**config.mk**
```make
export PLATFORM = asap7
export DESIGN_NAME = phy_rx_deframer
export DESIGN_NICKNAME = d
export VERILOG_FILES = /design/src/rtl/phy_rx_deframer_pkg.sv /design/src/rtl/phy_rx_deframer_crc32_byte_update.sv /design/src/rtl/phy_rx_deframer.sv
export SDC_FILE = /design/constraint.sdc
export NUM_CORES = 1
export LEC_CHECK = 0
export ABC_AREA = 1
export BUFFER_PORTS_ARGS = -buffer_cell BUFx2_ASAP7_75t_R
export CORE_ASPECT_RATIO = 1.1
export CORE_MARGIN = 3
export CORE_UTILIZATION = 30
export CORNER = BC
export CTS_BUF_LIST = BUFx2_ASAP7_75t_R
export DETAILED_ROUTE_END_ITERATION = 10
export GPL_TIMING_DRIVEN = 1
export PLACE_DENSITY_LB_ADDON = 0.08
export RECOVER_POWER = 100
export SLEW_MARGIN = 20
export SYNTH_ARGS = -nofsm -noshare
export SYNTH_HDL_FRONTEND = slang
export SYNTH_SLANG_ARGS = --single-unit
export TNS_END_PERCENT = 50
```
**constraint.sdc**
```tcl
# times in ps, capacitances in fF
create_clock -name clk_phy -period 319 [get_ports clk_phy]
set_input_delay 47.85 -clock clk_phy [delete_from_list [all_inputs] [get_ports clk_phy]]
set_output_delay 47.85 -clock clk_phy [all_outputs]
set_load 1 [all_outputs]
```
**src/rtl/phy_rx_deframer_pkg.sv**
```systemverilog
// Shared definitions for the PHY receive deframer: FSM state encoding,
// preamble/SFD nibble values, CRC-32 constants and f_ctrl_out field layout.
// The optional CRC checker is enabled by defining RX_CRC_CHECK_EN.
package phy_rx_deframer_pkg;

   localparam logic [1:0] ST_IDLE     = 2'd0;
   localparam logic [1:0] ST_PREAMBLE = 2'd1;
   localparam logic [1:0] ST_DATA     = 2'd2;
   localparam logic [1:0] ST_DROP     = 2'd3;

   localparam logic [3:0] NIB_PREAMBLE = 4'h5;
   localparam logic [3:0] NIB_SFD      = 4'hD;

   localparam logic [31:0] CRC_INIT      = 32'hFFFF_FFFF;
   localparam logic [31:0] CRC_POLY_REFL = 32'hEDB8_8320;
   localparam logic [31:0] CRC_RESIDUE   = 32'hDEBB_20E3;

   localparam int CTRL_WIDTH     = 24;
   localparam int CTRL_CNT_LSB   = 0;
   localparam int CTRL_CNT_MSB   = 11;
   localparam int CTRL_ALIGN_BIT = 12;
   localparam int CTRL_LEN_BIT   = 13;
   localparam int CTRL_CRC_BIT   = 14;

   localparam logic [11:0] BYTE_CNT_MAX = 12'hFFF;
   localparam logic [15:0] DROP_CNT_MAX = 16'hFFFF;

   // Assemble the frame control word; unused upper bits stay zero.
   function automatic logic [CTRL_WIDTH-1:0] pack_ctrl(
      input logic [11:0] cnt,
      input logic        align_err,
      input logic        len_err,
      input logic        crc_err
   );
      logic [CTRL_WIDTH-1:0] w;
      w = '0;
      w[CTRL_CNT_MSB:CTRL_CNT_LSB] = cnt;
      w[CTRL_ALIGN_BIT]            = align_err;
      w[CTRL_LEN_BIT]              = len_err;
      w[CTRL_CRC_BIT]              = crc_err;
      return w;
   endfunction

endpackage

```
**src/rtl/phy_rx_deframer_crc32_byte_update.sv**
```systemverilog
// One byte of reflected CRC-32 (poly 0x04C11DB7), LSB of the byte first.
// Purely combinational; the deframer holds the running register.
module crc32_byte_update
   import phy_rx_deframer_pkg::*;
(
   input  logic [31:0] crc_in,
   input  logic [7:0]  data_in,
   output logic [31:0] crc_out
);

   // Eight unrolled shift/xor steps of the reflected LFSR.
   always_comb begin
      logic [31:0] c;
      c = crc_in;
      for (int i = 0; i < 8; i++) begin
         if (c[0] ^ data_in[i])
            c = (c >> 1) ^ CRC_POLY_REFL;
         else
            c = c >> 1;
      end
      crc_out = c;
   end

endmodule

```
**src/rtl/phy_rx_deframer.sv**
```systemverilog
// PHY receive deframer: strips preamble/SFD from a nibble stream, rebuilds
// bytes (low nibble first), enforces MIN_LEN/MAX_LEN and reports a control
// word per frame. Define RX_CRC_CHECK_EN to build the FCS residue check.
//
// state       | meaning
// ------------+-----------------------------------------------------------
// ST_IDLE     | waiting for phy_rx_dv; only a clean 0x5 start is accepted
// ST_PREAMBLE | consuming 0x5 nibbles until the 0xD SFD nibble
// ST_DATA     | pairing nibbles into bytes, counting, emitting payload
// ST_DROP     | discarding a malformed frame until phy_rx_dv falls
module phy_rx_deframer
   import phy_rx_deframer_pkg::*;
#(
   parameter int MIN_LEN = 64,
   parameter int MAX_LEN = 2047
) (
   input  logic        clk_phy,
   input  logic        reset_n,
   input  logic        phy_rx_dv,
   input  logic [3:0]  phy_data_in,
   output logic [7:0]  f_data_out,
   output logic        f_data_valid,
   output logic        f_frame_start,
   output logic [23:0] f_ctrl_out,
   output logic        f_ctrl_valid,
   output logic [15:0] drop_cnt
);

   localparam logic [31:0] MIN_LEN_U = 32'(MIN_LEN);
   localparam logic [31:0] MAX_LEN_U = 32'(MAX_LEN);

   logic [1:0]  state, state_nxt;
   logic [3:0]  low_nib;
   logic        half;
   logic [11:0] byte_cnt;
   logic        armed;
   logic        sfd_seen;
   logic        byte_done;
   logic        frame_end;
   logic        drop_enter;
   logic        emit;
   logic        len_err;
   logic        crc_err;
   logic [7:0]  byte_val;
   logic [31:0] cnt_ext;

   assign byte_val = {phy_data_in, low_nib};
   assign cnt_ext  = {20'd0, byte_cnt};
   assign emit     = byte_done && (cnt_ext < MAX_LEN_U);
   assign len_err  = (cnt_ext < MIN_LEN_U) || (cnt_ext > MAX_LEN_U);

   // Next-state decode plus one-cycle event flags for the datapath.
   always_comb begin
      state_nxt  = state;
      sfd_seen   = 1'b0;
      byte_done  = 1'b0;
      frame_end  = 1'b0;
      drop_enter = 1'b0;
      case (state)
         ST_IDLE: begin
            // armed is low when dv was already high in the previous cycle
            // (e.g. released from reset mid-frame): that frame is dropped.
            if (phy_rx_dv) begin
               if (armed && (phy_data_in == NIB_PREAMBLE)) begin
                  state_nxt = ST_PREAMBLE;
               end else begin
                  state_nxt  = ST_DROP;
                  drop_enter = 1'b1;
               end
            end
         end
         ST_PREAMBLE: begin
            if (!phy_rx_dv) begin
               state_nxt = ST_IDLE;
            end else if (phy_data_in == NIB_SFD) begin
               state_nxt = ST_DATA;
               sfd_seen  = 1'b1;
            end else if (phy_data_in != NIB_PREAMBLE) begin
               state_nxt  = ST_DROP;
               drop_enter = 1'b1;
            end
         end
         ST_DATA: begin
            if (!phy_rx_dv) begin
               state_nxt = ST_IDLE;
               frame_end = 1'b1;
            end else if (half) begin
               byte_done = 1'b1;
            end
         end
         ST_DROP: begin
            if (!phy_rx_dv)
               state_nxt = ST_IDLE;
         end
         default: state_nxt = ST_IDLE;
      endcase
   end

   // FSM state, nibble pairing and the saturating byte counter.
   always_ff @(posedge clk_phy or negedge reset_n) begin
      if (!reset_n) begin
         state    <= ST_IDLE;
         armed    <= 1'b0;
         half     <= 1'b0;
         low_nib  <= 4'h0;
         byte_cnt <= 12'd0;
      end else begin
         state <= state_nxt;
         armed <= !phy_rx_dv;
         if (sfd_seen) begin
            half     <= 1'b0;
            byte_cnt <= 12'd0;
         end else if ((state == ST_DATA) && phy_rx_dv) begin
            half <= !half;
            if (!half)
               low_nib <= phy_data_in;
            if (byte_done && (byte_cnt != BYTE_CNT_MAX))
               byte_cnt <= byte_cnt + 12'd1;
         end else begin
            half <= 1'b0;
         end
      end
   end

`ifdef RX_CRC_CHECK_EN
   logic [31:0] crc_q;
   logic [31:0] crc_nxt;

   crc32_byte_update u_crc (
      .crc_in  (crc_q),
      .data_in (byte_val),
      .crc_out (crc_nxt)
   );

   // Running CRC over every DATA byte, including those past MAX_LEN.
   always_ff @(posedge clk_phy or negedge reset_n) begin
      if (!reset_n)
         crc_q <= 32'd0;
      else if (sfd_seen)
         crc_q <= CRC_INIT;
      else if (byte_done)
         crc_q <= crc_nxt;
   end

   assign crc_err = (crc_q != CRC_RESIDUE);
`else
   assign crc_err = 1'b0;
`endif

   // Registered payload and control outputs.
   always_ff @(posedge clk_phy or negedge reset_n) begin
      if (!reset_n) begin
         f_data_out    <= 8'd0;
         f_data_valid  <= 1'b0;
         f_frame_start <= 1'b0;
         f_ctrl_out    <= 24'd0;
         f_ctrl_valid  <= 1'b0;
      end else begin
         f_data_valid  <= emit;
         f_frame_start <= emit && (byte_cnt == 12'd0);
         f_ctrl_valid  <= frame_end;
         if (emit)
            f_data_out <= byte_val;
         if (frame_end)
            f_ctrl_out <= pack_ctrl(byte_cnt, half, len_err, crc_err);
      end
   end

   // Saturating count of frames sent to ST_DROP.
   always_ff @(posedge clk_phy or negedge reset_n) begin
      if (!reset_n)
         drop_cnt <= 16'd0;
      else if (drop_enter && (drop_cnt != DROP_CNT_MAX))
         drop_cnt <= drop_cnt + 16'd1;
   end

endmodule

```
**asap7_excerpts/config.mk**
```make
# Excerpt of asap7/config.mk
# A value set with ?= is a default, which the design's own settings replace.
export DONT_USE_CELLS          = *x1p*_ASAP7* *xp*_ASAP7*
export DONT_USE_CELLS          += SDF* ICG*
export IO_PLACER_H             ?= M4
export IO_PLACER_V             ?= M5
export MIN_ROUTING_LAYER       ?= M2
export MIN_CLK_ROUTING_LAYER   ?= M4
export MAX_ROUTING_LAYER       ?= M7
```
**asap7_excerpts/tech.lef**
```lef
# Excerpt of asap7/lef/asap7_tech_1x_201209.lef
LAYER M1
  TYPE ROUTING ;
  DIRECTION VERTICAL ;
  PITCH 0.036 ;
  WIDTH 0.018 ;
END M1
LAYER M2
  TYPE ROUTING ;
  DIRECTION HORIZONTAL ;
  WIDTH 0.018 ;
  PITCH 0.045 0.036 ;
END M2
LAYER M3
  TYPE ROUTING ;
  DIRECTION VERTICAL ;
  PITCH 0.036 ;
  WIDTH 0.018 ;
END M3
LAYER M4
  TYPE ROUTING ;
  DIRECTION HORIZONTAL ;
  PITCH 0.048 ;
  WIDTH 0.024 ;
END M4
LAYER M5
  TYPE ROUTING ;
  DIRECTION VERTICAL ;
  PITCH 0.048 ;
  WIDTH 0.024 ;
END M5
LAYER M6
  TYPE ROUTING ;
  DIRECTION HORIZONTAL ;
  PITCH 0.064 ;
  WIDTH 0.032 ;
END M6
LAYER M7
  TYPE ROUTING ;
  DIRECTION VERTICAL ;
  PITCH 0.064 ;
  WIDTH 0.032 ;
  TYPE ROUTING ;
  DIRECTION VERTICAL ;
END M7
# Excerpt of asap7/lef/asap7sc7p5t_28_R_1x_220121a.lef
SITE asap7sc7p5t
  CLASS CORE ;
  SIZE 0.054 BY 0.270 ;
END asap7sc7p5t
```
**asap7_excerpts/setRC.tcl**
```tcl
# Excerpt of asap7/setRC.tcl
# Resistance in kohm and capacitance in fF, per um of wire. Final timing uses extracted values instead.
set_layer_rc -layer M2 -resistance 4.62311E-02 -capacitance 1.84542E-01
set_layer_rc -layer M3 -resistance 3.63251E-02 -capacitance 1.53955E-01
set_layer_rc -layer M4 -resistance 2.03083E-02 -capacitance 1.89434E-01
set_layer_rc -layer M5 -resistance 1.93005E-02 -capacitance 1.71593E-01
set_layer_rc -layer M6 -resistance 1.18619E-02 -capacitance 1.76146E-01
set_layer_rc -layer M7 -resistance 1.25311E-02 -capacitance 1.47030E-01
set_wire_rc -signal -resistance 3.23151E-02 -capacitance 1.73323E-01
set_wire_rc -clock -resistance 5.13971E-02 -capacitance 1.44549E-01
```
**asap7_excerpts/cells.lib**
```liberty
/* An excerpt, not the whole library; the values are those that the flow read. It holds, for a
   selection of cell families, the type with the most total area after synthesis of run 1. Some
   cells of the worst setup path after layout of run 1 are included. Delay tables are given for some
   arcs of that path, cut to the rows and columns near its slews and loads. Where several tables fit
   an arc's edges, the slowest sets its delay; tables that set no delay on this path are left out.
   Further tables are examples, with their first few index points only. All files have the units and
   conditions of the first. Everything else is left out. */
/* asap7/lib/NLDM/asap7sc7p5t_INVBUF_RVT_FF_nldm_220122.lib.gz */
library (asap7sc7p5t_INVBUF_RVT_FF_nldm_211120) {
  delay_model : table_lookup;
  capacitive_load_unit (1,ff);
  leakage_power_unit : "1pW";
  time_unit : "1ps";
  voltage_unit : "1V";
  nom_temperature : 0;
  nom_voltage : 0.77;
  operating_conditions (PVT_0P77V_0C) {
    process : 1;
    temperature : 0;
    voltage : 0.77;
  }
  cell (INVx1_ASAP7_75t_R) {
    area : 0.04374;
    leakage_power () {
      value : 32.6162;
    }
    pin (Y) {
      direction : output;
      function : "!A";
      max_capacitance : 46.08;
    }
    pin (A) {
      direction : input;
      capacitance : 0.683716;
      rise_capacitance : 0.683678;
      fall_capacitance : 0.683716;
    }
  }
}
/* asap7/lib/NLDM/asap7sc7p5t_OA_RVT_FF_nldm_211120.lib.gz */
library (asap7sc7p5t_OA_RVT_FF_nldm_211120) {
  lu_table_template (delay_template_7x7_x1) {
    variable_1 : input_net_transition;
    variable_2 : total_output_net_capacitance;
  }
  cell (OAI21x1_ASAP7_75t_R) {
    area : 0.11664;
    leakage_power () {
      value : 91.5746;
    }
    pin (Y) {
      direction : output;
      function : "(!A1 * !A2) + (!B)";
      max_capacitance : 46.08;
      timing () {
        related_pin : "B";
        timing_sense : negative_unate;
        timing_type : combinational;
        when : "(!A1 * A2)";
        cell_fall (delay_template_7x7_x1) {
          index_1 ("20, 40");
          index_2 ("0.72, 1.44");
          values ( \
            "9.66994, 11.7389", \
            "12.1052, 14.8063" \
          );
        }
      }
    }
    pin (A1) {
      direction : input;
      capacitance : 1.23921;
      rise_capacitance : 1.23921;
      fall_capacitance : 1.22492;
    }
    pin (A2) {
      direction : input;
      capacitance : 1.07892;
      rise_capacitance : 1.07761;
      fall_capacitance : 1.07892;
    }
    pin (B) {
      direction : input;
      capacitance : 1.37889;
      rise_capacitance : 1.37827;
      fall_capacitance : 1.37889;
    }
  }
}
/* asap7/lib/NLDM/asap7sc7p5t_SIMPLE_RVT_FF_nldm_211120.lib.gz */
library (asap7sc7p5t_SIMPLE_RVT_FF_nldm_250407) {
  lu_table_template (delay_template_7x7) {
    variable_1 : input_net_transition;
    variable_2 : total_output_net_capacitance;
  }
  cell (NAND2x1_ASAP7_75t_R) {
    area : 0.08748;
    cell_leakage_power : 73.0228;
    leakage_power () {
      value : 73.0228;
    }
    pin (Y) {
      direction : output;
      function : "(!A) + (!B)";
      max_capacitance : 46.08;
      timing () {
        related_pin : "A";
        timing_sense : negative_unate;
        timing_type : combinational;
        cell_rise (delay_template_7x7) {
          index_1 ("10, 20, 40");
          index_2 ("5.76, 11.52, 23.04");
          values ( \
            "23.0008, 38.2052, 68.507", \
            "26.4519, 41.6977, 72.0438", \
            "33.49, 48.736, 79.0879" \
          );
        }
      }
    }
    pin (A) {
      direction : input;
      capacitance : 1.07898;
      rise_capacitance : 1.07898;
      fall_capacitance : 1.04531;
    }
    pin (B) {
      direction : input;
      capacitance : 1.08055;
      rise_capacitance : 1.07894;
      fall_capacitance : 1.08055;
    }
  }
  cell (NOR2x1_ASAP7_75t_R) {
    area : 0.08748;
    cell_leakage_power : 45.8729;
    leakage_power () {
      value : 45.8729;
    }
    pin (Y) {
      direction : output;
      function : "(!A * !B)";
      max_capacitance : 46.08;
    }
    pin (A) {
      direction : input;
      capacitance : 1.08944;
      rise_capacitance : 1.05275;
      fall_capacitance : 1.08944;
    }
    pin (B) {
      direction : input;
      capacitance : 1.10419;
      rise_capacitance : 1.10419;
      fall_capacitance : 1.10223;
    }
  }
  cell (NOR2x2_ASAP7_75t_R) {
    area : 0.1458;
    pin (Y) {
      direction : output;
      function : "(!A * !B)";
      max_capacitance : 92.16;
      timing () {
        related_pin : "A";
        timing_sense : negative_unate;
        timing_type : combinational;
        cell_fall (delay_template_7x7) {
          index_1 ("20, 40, 80, 160");
          index_2 ("2.88, 5.76");
          values ( \
            "13.02, 16.8879", \
            "16.8085, 21.8272", \
            "21.8517, 28.4557", \
            "28.6913, 37.2894" \
          );
        }
      }
    }
    pin (A) {
      direction : input;
      capacitance : 2.10831;
      rise_capacitance : 2.03878;
      fall_capacitance : 2.10831;
    }
    pin (B) {
      direction : input;
      capacitance : 2.22658;
      rise_capacitance : 2.22658;
      fall_capacitance : 2.22236;
    }
  }
}
/* asap7/lib/NLDM/asap7sc7p5t_SEQ_RVT_FF_nldm_220123.lib */
library (asap7sc7p5t_SEQ_RVT_FF_nldm_220123) {
  lu_table_template (delay_template_7x7) {
    variable_1 : input_net_transition;
    variable_2 : total_output_net_capacitance;
  }
  power_lut_template (passive_power_template_7x1) {
    variable_1 : input_transition_time;
  }
  cell (DFFASRHQNx1_ASAP7_75t_R) {
    area : 0.37908;
    leakage_power () {
      value : 190.671;
    }
    pin (QN) {
      direction : output;
      function : "IQN";
      max_capacitance : 46.08;
      timing () {
        related_pin : "CLK";
        timing_sense : non_unate;
        timing_type : rising_edge;
        cell_rise (delay_template_7x7) {
          index_1 ("10, 20, 40");
          index_2 ("5.76, 11.52");
          values ( \
            "57.5094, 74.0094", \
            "60.2201, 76.7139", \
            "64.1477, 80.6348" \
          );
        }
      }
    }
    pin (CLK) {
      direction : input;
      capacitance : 0.503152;
      rise_capacitance : 0.503152;
      fall_capacitance : 0.502958;
      internal_power () {
        when : "(!D * !RESETN * !SETN * !QN)";
        rise_power (passive_power_template_7x1) {
          index_1 ("5, 10, 20");
          values ( \
            "0.3345, 0.32966, 0.324972" \
          );
        }
      }
    }
    pin (D) {
      direction : input;
      capacitance : 0.623429;
      rise_capacitance : 0.623429;
      fall_capacitance : 0.620511;
    }
    pin (RESETN) {
      direction : input;
      capacitance : 0.802909;
      rise_capacitance : 0.802909;
      fall_capacitance : 0.800303;
    }
    pin (SETN) {
      direction : input;
      capacitance : 1.16446;
      rise_capacitance : 1.16211;
      fall_capacitance : 1.16446;
    }
    ff (IQN,IQNN) {
      clear : "!SETN";
      clocked_on : "CLK";
      next_state : "!D";
      preset : "!RESETN";
    }
  }
}
```
Word level (Yosys, flattened, before mapping)
Index checks and enable logic that the tools add are counted.
W data, S select, Z words.
{"block": "classes", "n_addsub": 2, "n_lt_le_gt_ge": 3, "eq_ne": 11, "mux": 26, "n_bitwise": 2, "reduce_logical": 17}
{"operator": "$mux W12", "n": 3}
{"operator": "$add A16 B1 Y16 const B", "n": 1}
{"operator": "$ne A16 B16 Y1 const B", "n": 1}
{"operator": "$mux W1", "n": 15}
{"operator": "$add A12 B1 Y12 const B", "n": 1}
{"operator": "$gt A12 B11 Y1 const B", "n": 1}
{"operator": "$logic_not A12 Y1", "n": 1}
{"operator": "$lt A12 B11 Y1 const B", "n": 1}
{"operator": "$lt A12 B7 Y1 const B", "n": 1}
{"operator": "$mux W2", "n": 6}
{"operator": "$ne A12 B12 Y1 const B", "n": 1}
{"operator": "$logic_and A1 B1 Y1", "n": 6}
{"operator": "$pmux W2 S3", "n": 1}
{"operator": "$reduce_and A3 Y1", "n": 2}
{"operator": "$eq A2 B2 Y1 const B", "n": 2}
{"operator": "$eq A4 B3 Y1 const B", "n": 1}
{"operator": "$eq A4 B4 Y1 const B", "n": 1}
{"operator": "$ne A2 B2 Y1 const B", "n": 2}
{"operator": "$ne A4 B3 Y1 const B", "n": 1}
{"operator": "$ne A4 B4 Y1 const B", "n": 1}
{"operator": "$reduce_bool A2 Y1", "n": 2}
{"operator": "$eq A2 B1 Y1 const B", "n": 1}
{"operator": "$logic_not A1 Y1", "n": 2}
{"operator": "$logic_not A2 Y1", "n": 1}
{"operator": "5 further kinds", "n": 6}
{"block": "totals", "ff_bits": 61, "input_bits": 7, "output_inout_bits": 51, "word_cells": 72}

Depth between registers and ports, before layout
Gate-level depths: netlist of run 1.
{"block": "logic_depth", "ltp_word": 7, "depth_mapped": 8, "mapped_depth_nobuf": 8}

Least setup slack after synthesis of run 1
OpenSTA, ideal clock, no wires.
{"block": "synth_path", "path_kind": "reg-to-reg", "startpoint": "reg byte_cnt[0]", "endpoint": "reg f_data_out[0]", "setup_ps": 15.3, "t_arrival_ps": 176.9, "t_required_ps": 303.7, "setup_slack_ps": 126.8, "stages_incl_launch_ff": 8, "path_buffers": 1, "synth_period_minus_slack_ps": 192.2, "path_cell_list": "DFFASRHQNx1 > NOR2x2 > NAND2x2 > NOR2x2 > NAND3x2 > NAND2x2 > BUFx12f > OAI21x1"}
{"block": "synth_via", "elab_chain_len": 2}
{"element": "start: declaration", "line": "phy_rx_deframer.sv:35", "rtl": "logic [11:0] byte_cnt;"}
{"element": "start signal: assignment", "line": "phy_rx_deframer.sv:118", "rtl": "byte_cnt <= byte_cnt + 12'd1;"}
{"element": "$lt A12 B11 Y1", "line": "phy_rx_deframer.sv:49", "rtl": "assign emit = byte_done && (cnt_ext < MAX_LEN_U);"}
{"element": "$logic_and A1 B1 Y1", "line": "phy_rx_deframer.sv:49"}
{"element": "end signal: assignment", "line": "phy_rx_deframer.sv:163", "rtl": "f_data_out <= byte_val;"}
{"element": "end: declaration", "line": "phy_rx_deframer.sv:21", "rtl": "output logic [7:0] f_data_out,"}
No other way between the ends.
A chain may end at the register's enable or synchronous reset.

Worst setup path after layout of run 1
{"block": "layout_path", "startpoint": "reg byte_cnt[0]", "endpoint": "reg f_data_out[3]"}
Same word-level chain as after synthesis.

Use of the excerpt's cells after synthesis of run 1
{"cell_type": "DFFASRHQNx1", "n": 61, "total_area_um2": 23.124}
{"cell_type": "NOR2x1", "n": 45, "total_area_um2": 3.937}
{"cell_type": "NAND2x1", "n": 39, "total_area_um2": 3.412}
{"cell_type": "INVx1", "n": 72, "total_area_um2": 3.149}
{"cell_type": "OAI21x1", "n": 20, "total_area_um2": 2.333}
{"cell_type": "NOR2x2", "n": 8, "total_area_um2": 1.166}
{"cell_type": "other types (23)", "n": 125, "total_area_um2": 13.589}
{"cell_type": "all cells", "n": 370, "total_area_um2": 50.709}

Cell delays on the worst setup path of the routed design of run 1
With extracted wires. A load is pins plus wire; the timer also models wire resistance, so a delay can differ from the table's value at that load.
{"block": "layout_path_start", "path_kind": "reg-to-reg", "launch_clock_arrival_ps": 46.0}
{"cell_type": "DFFASRHQNx1", "arc": "CLK->QN", "edge_in_out": "rise->rise", "input_wire_delay_ps": 0.0, "input_transition_ps": 23.4, "fanout": 5, "output_load_fF": 6.41, "cell_delay_ps": 62.4}
{"cell_type": "NOR2x2", "arc": "A->Y", "edge_in_out": "rise->fall", "input_wire_delay_ps": 0.8, "input_transition_ps": 48.8, "fanout": 3, "output_load_fF": 3.40, "cell_delay_ps": 18.8}
{"cell_type": "NAND2x1", "arc": "A->Y", "edge_in_out": "fall->rise", "input_wire_delay_ps": 0.3, "input_transition_ps": 21.3, "fanout": 5, "output_load_fF": 6.89, "cell_delay_ps": 29.6}
{"cell_type": "NOR2x1", "arc": "B->Y", "edge_in_out": "rise->fall", "input_wire_delay_ps": 0.6, "input_transition_ps": 48.3, "fanout": 4, "output_load_fF": 6.15, "cell_delay_ps": 30.9}
{"cell_type": "NAND3x2", "arc": "A->Y", "edge_in_out": "fall->rise", "input_wire_delay_ps": 0.8, "input_transition_ps": 41.1, "fanout": 3, "output_load_fF": 3.27, "cell_delay_ps": 19.4}
{"cell_type": "NAND2x1", "arc": "B->Y", "edge_in_out": "rise->fall", "input_wire_delay_ps": 0.4, "input_transition_ps": 21.6, "fanout": 17, "output_load_fF": 21.93, "cell_delay_ps": 50.1}
{"cell_type": "NAND2x1", "arc": "B->Y", "edge_in_out": "fall->rise", "input_wire_delay_ps": 5.8, "input_transition_ps": 109.4, "fanout": 1, "output_load_fF": 1.45, "cell_delay_ps": 26.4}
{"cell_type": "OAI21x1", "arc": "B->Y", "edge_in_out": "rise->fall", "input_wire_delay_ps": 0.1, "input_transition_ps": 29.6, "fanout": 1, "output_load_fF": 0.68, "cell_delay_ps": 10.7}
{"block": "layout_capture", "t_arrival_ps": 303.3, "t_required_ps": 358.3, "setup_slack_ps": 55.0}

==> results of run 1 <==
==> registers in the layout (all words and copies together), names as in the netlist <==
signal,cells
armed,1
half,1
low_nib,4
byte_cnt,12
f_data_out,8
state,2
f_ctrl_out,14
f_ctrl_valid,1
drop_cnt,16
f_data_valid,1
f_frame_start,1
==> layout make-up <==
class / count / area [µm²]
Inverter: 73 / 3.21
Multi-Input combinational cell: 217 / 22.4
Clock buffer: 10 / 0.729
Tie cell: 71 / 3.11
Timing Repair Buffer: 48 / 3.51
Fill cell: 859 / 104
Clock inverter: 4 / 0.248
Sequential cell: 61 / 23.1
Tap cell: 98 / 2.86
==> power breakdown <==
group,internal (mW),switching (mW),total (mW)
clock,0.0460,0.105,0.151
sequential,0.332,0.0729,0.405
combinational,0.181,0.217,0.398
total,0.559,0.395,0.954
==> layer usage <==
layer	wire length, µm	global-route usage	vias to the layer above
M2	448	0.0806	1837
M6	0	0	0
M7	0	0	-
M4	80	0.0192	48
M5	50	0.0152	0
M3	525	0.0732	104
M1	-	-	1276
==> worst reg2reg max path, delay by kind of cell (launching register included) <==
family / cells / stage delay (ps)
flip-flops: 1 / 62
AO/OA/AOI/OAI: 1 / 11
AND/OR/NAND/NOR: 6 / 184
==> cell usage in the layout (no fill, tap or decap), types with 5 or more instances in the layout <==
cell type	instances
INVx1	72
AND2x2	13
OAI21x1	20
AOI21x1	16
NAND3x1	7
BUFx2	57
NOR2x2	5
XOR2x2	8
AND3x1	20
TIELOx1	10
AO21x1	20
DFFASRHQNx1	61
NOR2x1	48
NAND2x1	43
TIEHIx1	61
==> worst max-delay path by stage <==
stage / start / to / cells past startpoint / slack, ps
after detailed placement: phy_rx_dv / byte_cnt[0] / 6 / 81
after floorplan: byte_cnt[0] / f_data_out[0] / 7 / 127
after global placement: phy_rx_dv / byte_cnt[0] / 6 / 81
after global routing: byte_cnt[0] / f_data_out[2] / 7 / 43
final: byte_cnt[0] / f_data_out[3] / 7 / 55
after CTS: byte_cnt[0] / byte_cnt[0] / 6 / 82
==> cells by family (layout without fill, tap and decap cells) <==
kind of cell,count (synthesis),in the layout,share of synthesized area
AND/OR/NAND/NOR,145,145,0.283
buffers and inverters,90,135,0.0929
AO/OA/AOI/OAI,62,62,0.135
flip-flops,61,61,0.456
XOR/XNOR,10,10,0.0316
other,2,71,0.00173
==> metrics by stage <==
stage	hold slack [ps]	util	total power, mW
final	15.7	0.362	0.954
after global routing	10.1	0.362	1.00
after floorplan	30.9	-	0.732
after detailed placement	39.3	0.358	0.825
after global placement	39.1	0.358	0.824
after CTS	12.0	0.364	0.976
==> results.md, run 1 <==
* Crit Path Max Fanout at 17
* Sequential-to-total area share from yosys stat at 0.456
* Net count, final at 488
* LEAKAGE at 26.9 nW
* Vias at 3265
* Hold Vio Cnt, Final at 0
* Grt total ovfl at 0
* Hold Crit Start: phy_rx_dv
* Total I/O pin count at 58
* Port bufs at 47
* Area after DPL at 58.6 µm²
* Site Rows at 49
* Critical Path RT at 358 ps
* DR pass1 iterations at 4
* Main flop type after synthesis: DFFASRHQNx1
* Top post-synthesis cells by count: INVx1, DFFASRHQNx1, NOR2x1
* Pin count of the biggest net entering global routing at 62
* Slew headroom at 0.280
* Cell Count, Final, Fillers Out at 582
* Worst r2r src: byte_cnt[0]
* Vias in the first global route at 3136
* Critical Path AT at 303 ps
* Initial DRC count at 40
* Hold_buf cts at 0
* Pwr Density at 16100 nW/µm²
* # diodes at 0
* Top area cells in the synthesized netlist: DFFASRHQNx1, NOR2x1, NAND2x1, INVx1, OAI21x1
* Synth Warn # at 1
* Syn avg cell area at 0.137 µm²
* CP delay by family, top: simple AND/OR/NAND/NOR gates
* Yosys reg bits at 61
* Count of final setup violators at 0
* Post-CTS Setup Inserts at 0
* Post-CTS resize count at 0
* Mapped Cells at 370
* Crit-path slowest cell: DFFASRHQNx1
* Core outline area at 164 µm²
* Final wirelength at 1110 µm
* Yosys top cell area share at 0.456
* Most frequent CP cell: NAND2x1
* Most common cell in the netlist: INVx1
* Clock Latency Late Sink at 47 ps
* Final ANT Viol Nets at 0
* Worst IR Drop VDD at 2.57 mV
* First-pass GRT wire length at 1720 µm
* WHS Endpoint: armed
* Worst slew pin tran at 230 ps
* Worst-path clk slew at 23 ps
* Synth async-reset ratio at 1.00
* Placer Congestion at 0.527
* FF-to-FF path depth at 7
* Num CTS Buffers at 9
* Worst flop-to-flop path endpoint: f_data_out[3]
* Dpl ws at 80.7 ps
* Cells after DPL at 568
* Final Max Tran Viols at 0
* Max-cap check violation count at 0
* DR vias/cell at 5.61
* Die Span Y at 19.6 µm
* Synth unique cells at 29
* Fin crit share at 0.828
* H-tree depth at 3
* RSZ-0062 raised after global routing: false
* Clk sinks at 61
* Critical path class: reg2reg
* Min-delay worst type: in2reg
* Critical Path Source Type: flip-flop
* Fmax at 3.79 GHz
* Post-Syn Area at 50.7 µm²
* DRC at 0
* Area of the die at 361 µm²
* Clk buf depth at 2
* Aggregate negative setup slack at 0 ps
* Chip Width at 18.4 µm
* Endpoint class of the critical path: flip-flop
* Routed len/inst at 1.90 µm
* CP Cell Sequence: NOR2x2 > NAND2x1 > NOR2x1 > NAND3x2 > NAND2x1 > NAND2x1 > OAI21x1
* Share of layout cells above drive strength 1 at 0.200
* Min cycle time layout at 264 ps
* Root buffer cell: BUFx2
* Hold Path Depth at 2
* Outcome: complete, no violations
* Area Overhead vs Synth at 16.7%
* Max stage delay on crit path at 62 ps
* Final Cell Area at 59.2 µm²
* Clk_skew at 4.02 ps
* Detail Placement HPWL at 829 µm
* PnR worst setup slack at 55.0 ps
* R2r setup slk at 55 ps
* GR Util All Layers at 0.0385
* CTS tree: done
* Starting Density at 0.310
* Area leader, netlist: DFFASRHQNx1
* Buf+Inv Stages, Crit Path at 0
(Power assumes the default switching activity.)
==> run 2, diff against run 1 <==
==> constraint.sdc (replaced) <==
# times in ps, capacitances in fF
create_clock -name clk_phy -period 240 [get_ports clk_phy]
set_input_delay 36 -clock clk_phy [delete_from_list [all_inputs] [get_ports clk_phy]]
set_output_delay 36 -clock clk_phy [all_outputs]
set_load 1 [all_outputs]
==> results.md, run 2 (synthesis gave the netlist of run 1 again) <==
* Outcome: complete, no violations
* Critical path class: reg2reg
* RSZ-0062 raised after global routing: false
* Num CTS Buffers at 9
* Logic pwr share at 0.434
* CP delay by family, top: simple AND/OR/NAND/NOR gates
* Commonest non-fill, non-tap cell in the layout: INVx1
* Aggregate negative setup slack at 0 ps
* Share of layout cells above drive strength 1 at 0.228
* H-tree depth at 3
* Fin crit share at 0.913
* Biggest register: drop_cnt
* Pwr Density at 21700 nW/µm²
* Final ANT Viol Nets at 0
* Worst-path clk slew at 23 ps
* Most frequent cells in the layout: INVx1, BUFx2, DFFASRHQNx1, TIEHIx1, NOR2x1
* Clk sinks at 61
* Chip Width at 18.4 µm
* Core outline area at 164 µm²
* Area of the die at 361 µm²
* Net count, final at 497
* Port bufs at 47
* Worst IR Drop VDD at 3.41 mV
* Clk_skew at 3.89 ps
* Layout fillers at 863
* Cells after DPL at 575
* Grt total ovfl at 0
* Pin count of the biggest net entering global routing at 29
* Critical Path Source Type: flip-flop
* Critical Path RT at 276 ps
* DRC at 0
* Min-delay worst type: in2reg
* Fmax at 4.56 GHz
* # diodes at 0
* Clock share of power at 0.164
* Hold Vio Cnt, Final at 0
* Total I/O pin count at 58
* CP Cell Sequence: NOR2x2 > NAND2x2 > NOR2x2 > NAND2x1 > NAND2x1 > XOR2x2
* Post-CTS Setup Inserts at 0
* Vias at 3229
* Detail Placement HPWL at 866 µm
* Critical Path AT at 256 ps
* Endpoint class of the critical path: flip-flop
* LEAKAGE at 27.9 nW
* Max-cap check violation count at 0
* Site Rows at 49
* Top flop regs: drop_cnt: 16 flops, f_ctrl_out: 14 flops, byte_cnt: 12 flops
* Min cycle time layout at 219 ps
* Final wirelength at 1090 µm
* Area Overhead vs Synth at 19.1%
* Max stage delay on crit path at 59 ps
* Crit-path slowest cell: DFFASRHQNx1
* Int Pwr at 775 µW
* Clock Latency Late Sink at 46 ps
* Routed len/inst at 1.84 µm
* GR Util All Layers at 0.0383
* Initial DRC count at 88
* Die Span Y at 19.6 µm
* DR pass1 iterations at 4
* Crit Path Max Fanout at 10
* First-pass GRT wire length at 1730 µm
* DR vias/cell at 5.45
* Cell Count, Final, Fillers Out at 593
* PnR worst setup slack at 20.8 ps
* Final Max Tran Viols at 0
* Sequential fraction of design power at 0.402
* Sw Share at 0.408
* Dpl ws at 33.0 ps
* Vias in the first global route at 3138
* Count of final setup violators at 0
* CTS tree: done
* Max FFs per register at 16
* Worst slew pin tran at 102 ps
* Buf+Inv Stages, Crit Path at 0
* Net Switching at 533 µW
* Root buffer cell: BUFx2
* Slew headroom at 0.681
* Starting Density at 0.310
* Placer Congestion at 0.524
* Clk buf depth at 2
==> run 2: cell type report <==
class	instances	area (µm²)	share of cell area
Sequential cell	61	23.1	0.383
Multi-Input combinational cell	217	22.7	0.376
Tap cell	98	2.86	0.0473
Inverter	73	3.21	0.0531
Clock buffer	13	0.948	0.0157
Clock inverter	3	0.175	0.00290
Timing Repair Buffer	57	4.29	0.0710
Tie cell	71	3.11	0.0514
==> run 2: path summary, 6_finish.rpt <==
kind,slack [ps],startpoint,cells past startpoint,end
min in group asynchronous,12,reset_n,2,low_nib[1]
setup / recovery,21,drop_cnt[0],6,drop_cnt[0]
hold / removal,6,phy_data_in[0],3,f_data_out[4]
max in group asynchronous,156,reset_n,3,drop_cnt[2]
hold reg to reg,39,low_nib[2],1,f_data_out[2]
setup reg to reg,21,drop_cnt[0],6,drop_cnt[0]
==> run 2: routing by layer <==
metal	global-route usage	vias up	wire length [µm]
M1	-	1296	-
M7	0	-	0
M2	0.0771	1796	435
M3	0.0753	97	529
M6	0	0	0
M5	0.0138	0	43
M4	0.0209	40	86
==> run 2: power by group through the flow <==
stage          Clock, mW  Sequential [mW]  Combinational (mW)
6_report           0.214            0.526               0.568
3_5_place_dp           0            0.536               0.580
3_3_place_gp           0            0.537               0.578
5_1_grt            0.234            0.533               0.606
2_1_floorplan          0            0.540               0.433
4_1_cts            0.222            0.527               0.582
==> run 2: worst reg2reg max path, stage delays in order, from the launching register on <==
cell	delay [ps]
DFFASRHQNx1	59
NOR2x2	21
NAND2x2	22
NOR2x2	19
NAND2x1	19
NAND2x1	34
XOR2x2	37
==> run 2: timing repair <==
action	in CTS	in global routing
gates resized for setup	0	0
endpoints found under the setup margin	0	0
hold buffers	0	2
endpoints found under the hold margin	0	4
==> run 2: per-stage QoR <==
| stage | power [mW] | hold slack, ps | util | instance area [µm²] |
|---|---|---|---|---|
| after floorplan | 0.973 | 19.1 | - | 53.7 |
| after global placement | 1.11 | 39.2 | 0.362 | 59.3 |
| after detailed placement | 1.12 | 39.3 | 0.362 | 59.3 |
| after CTS | 1.33 | 0.539 | 0.369 | 60.4 |
| after global routing | 1.37 | 0.781 | 0.369 | 60.4 |
| final | 1.31 | 5.77 | 0.369 | 60.4 |
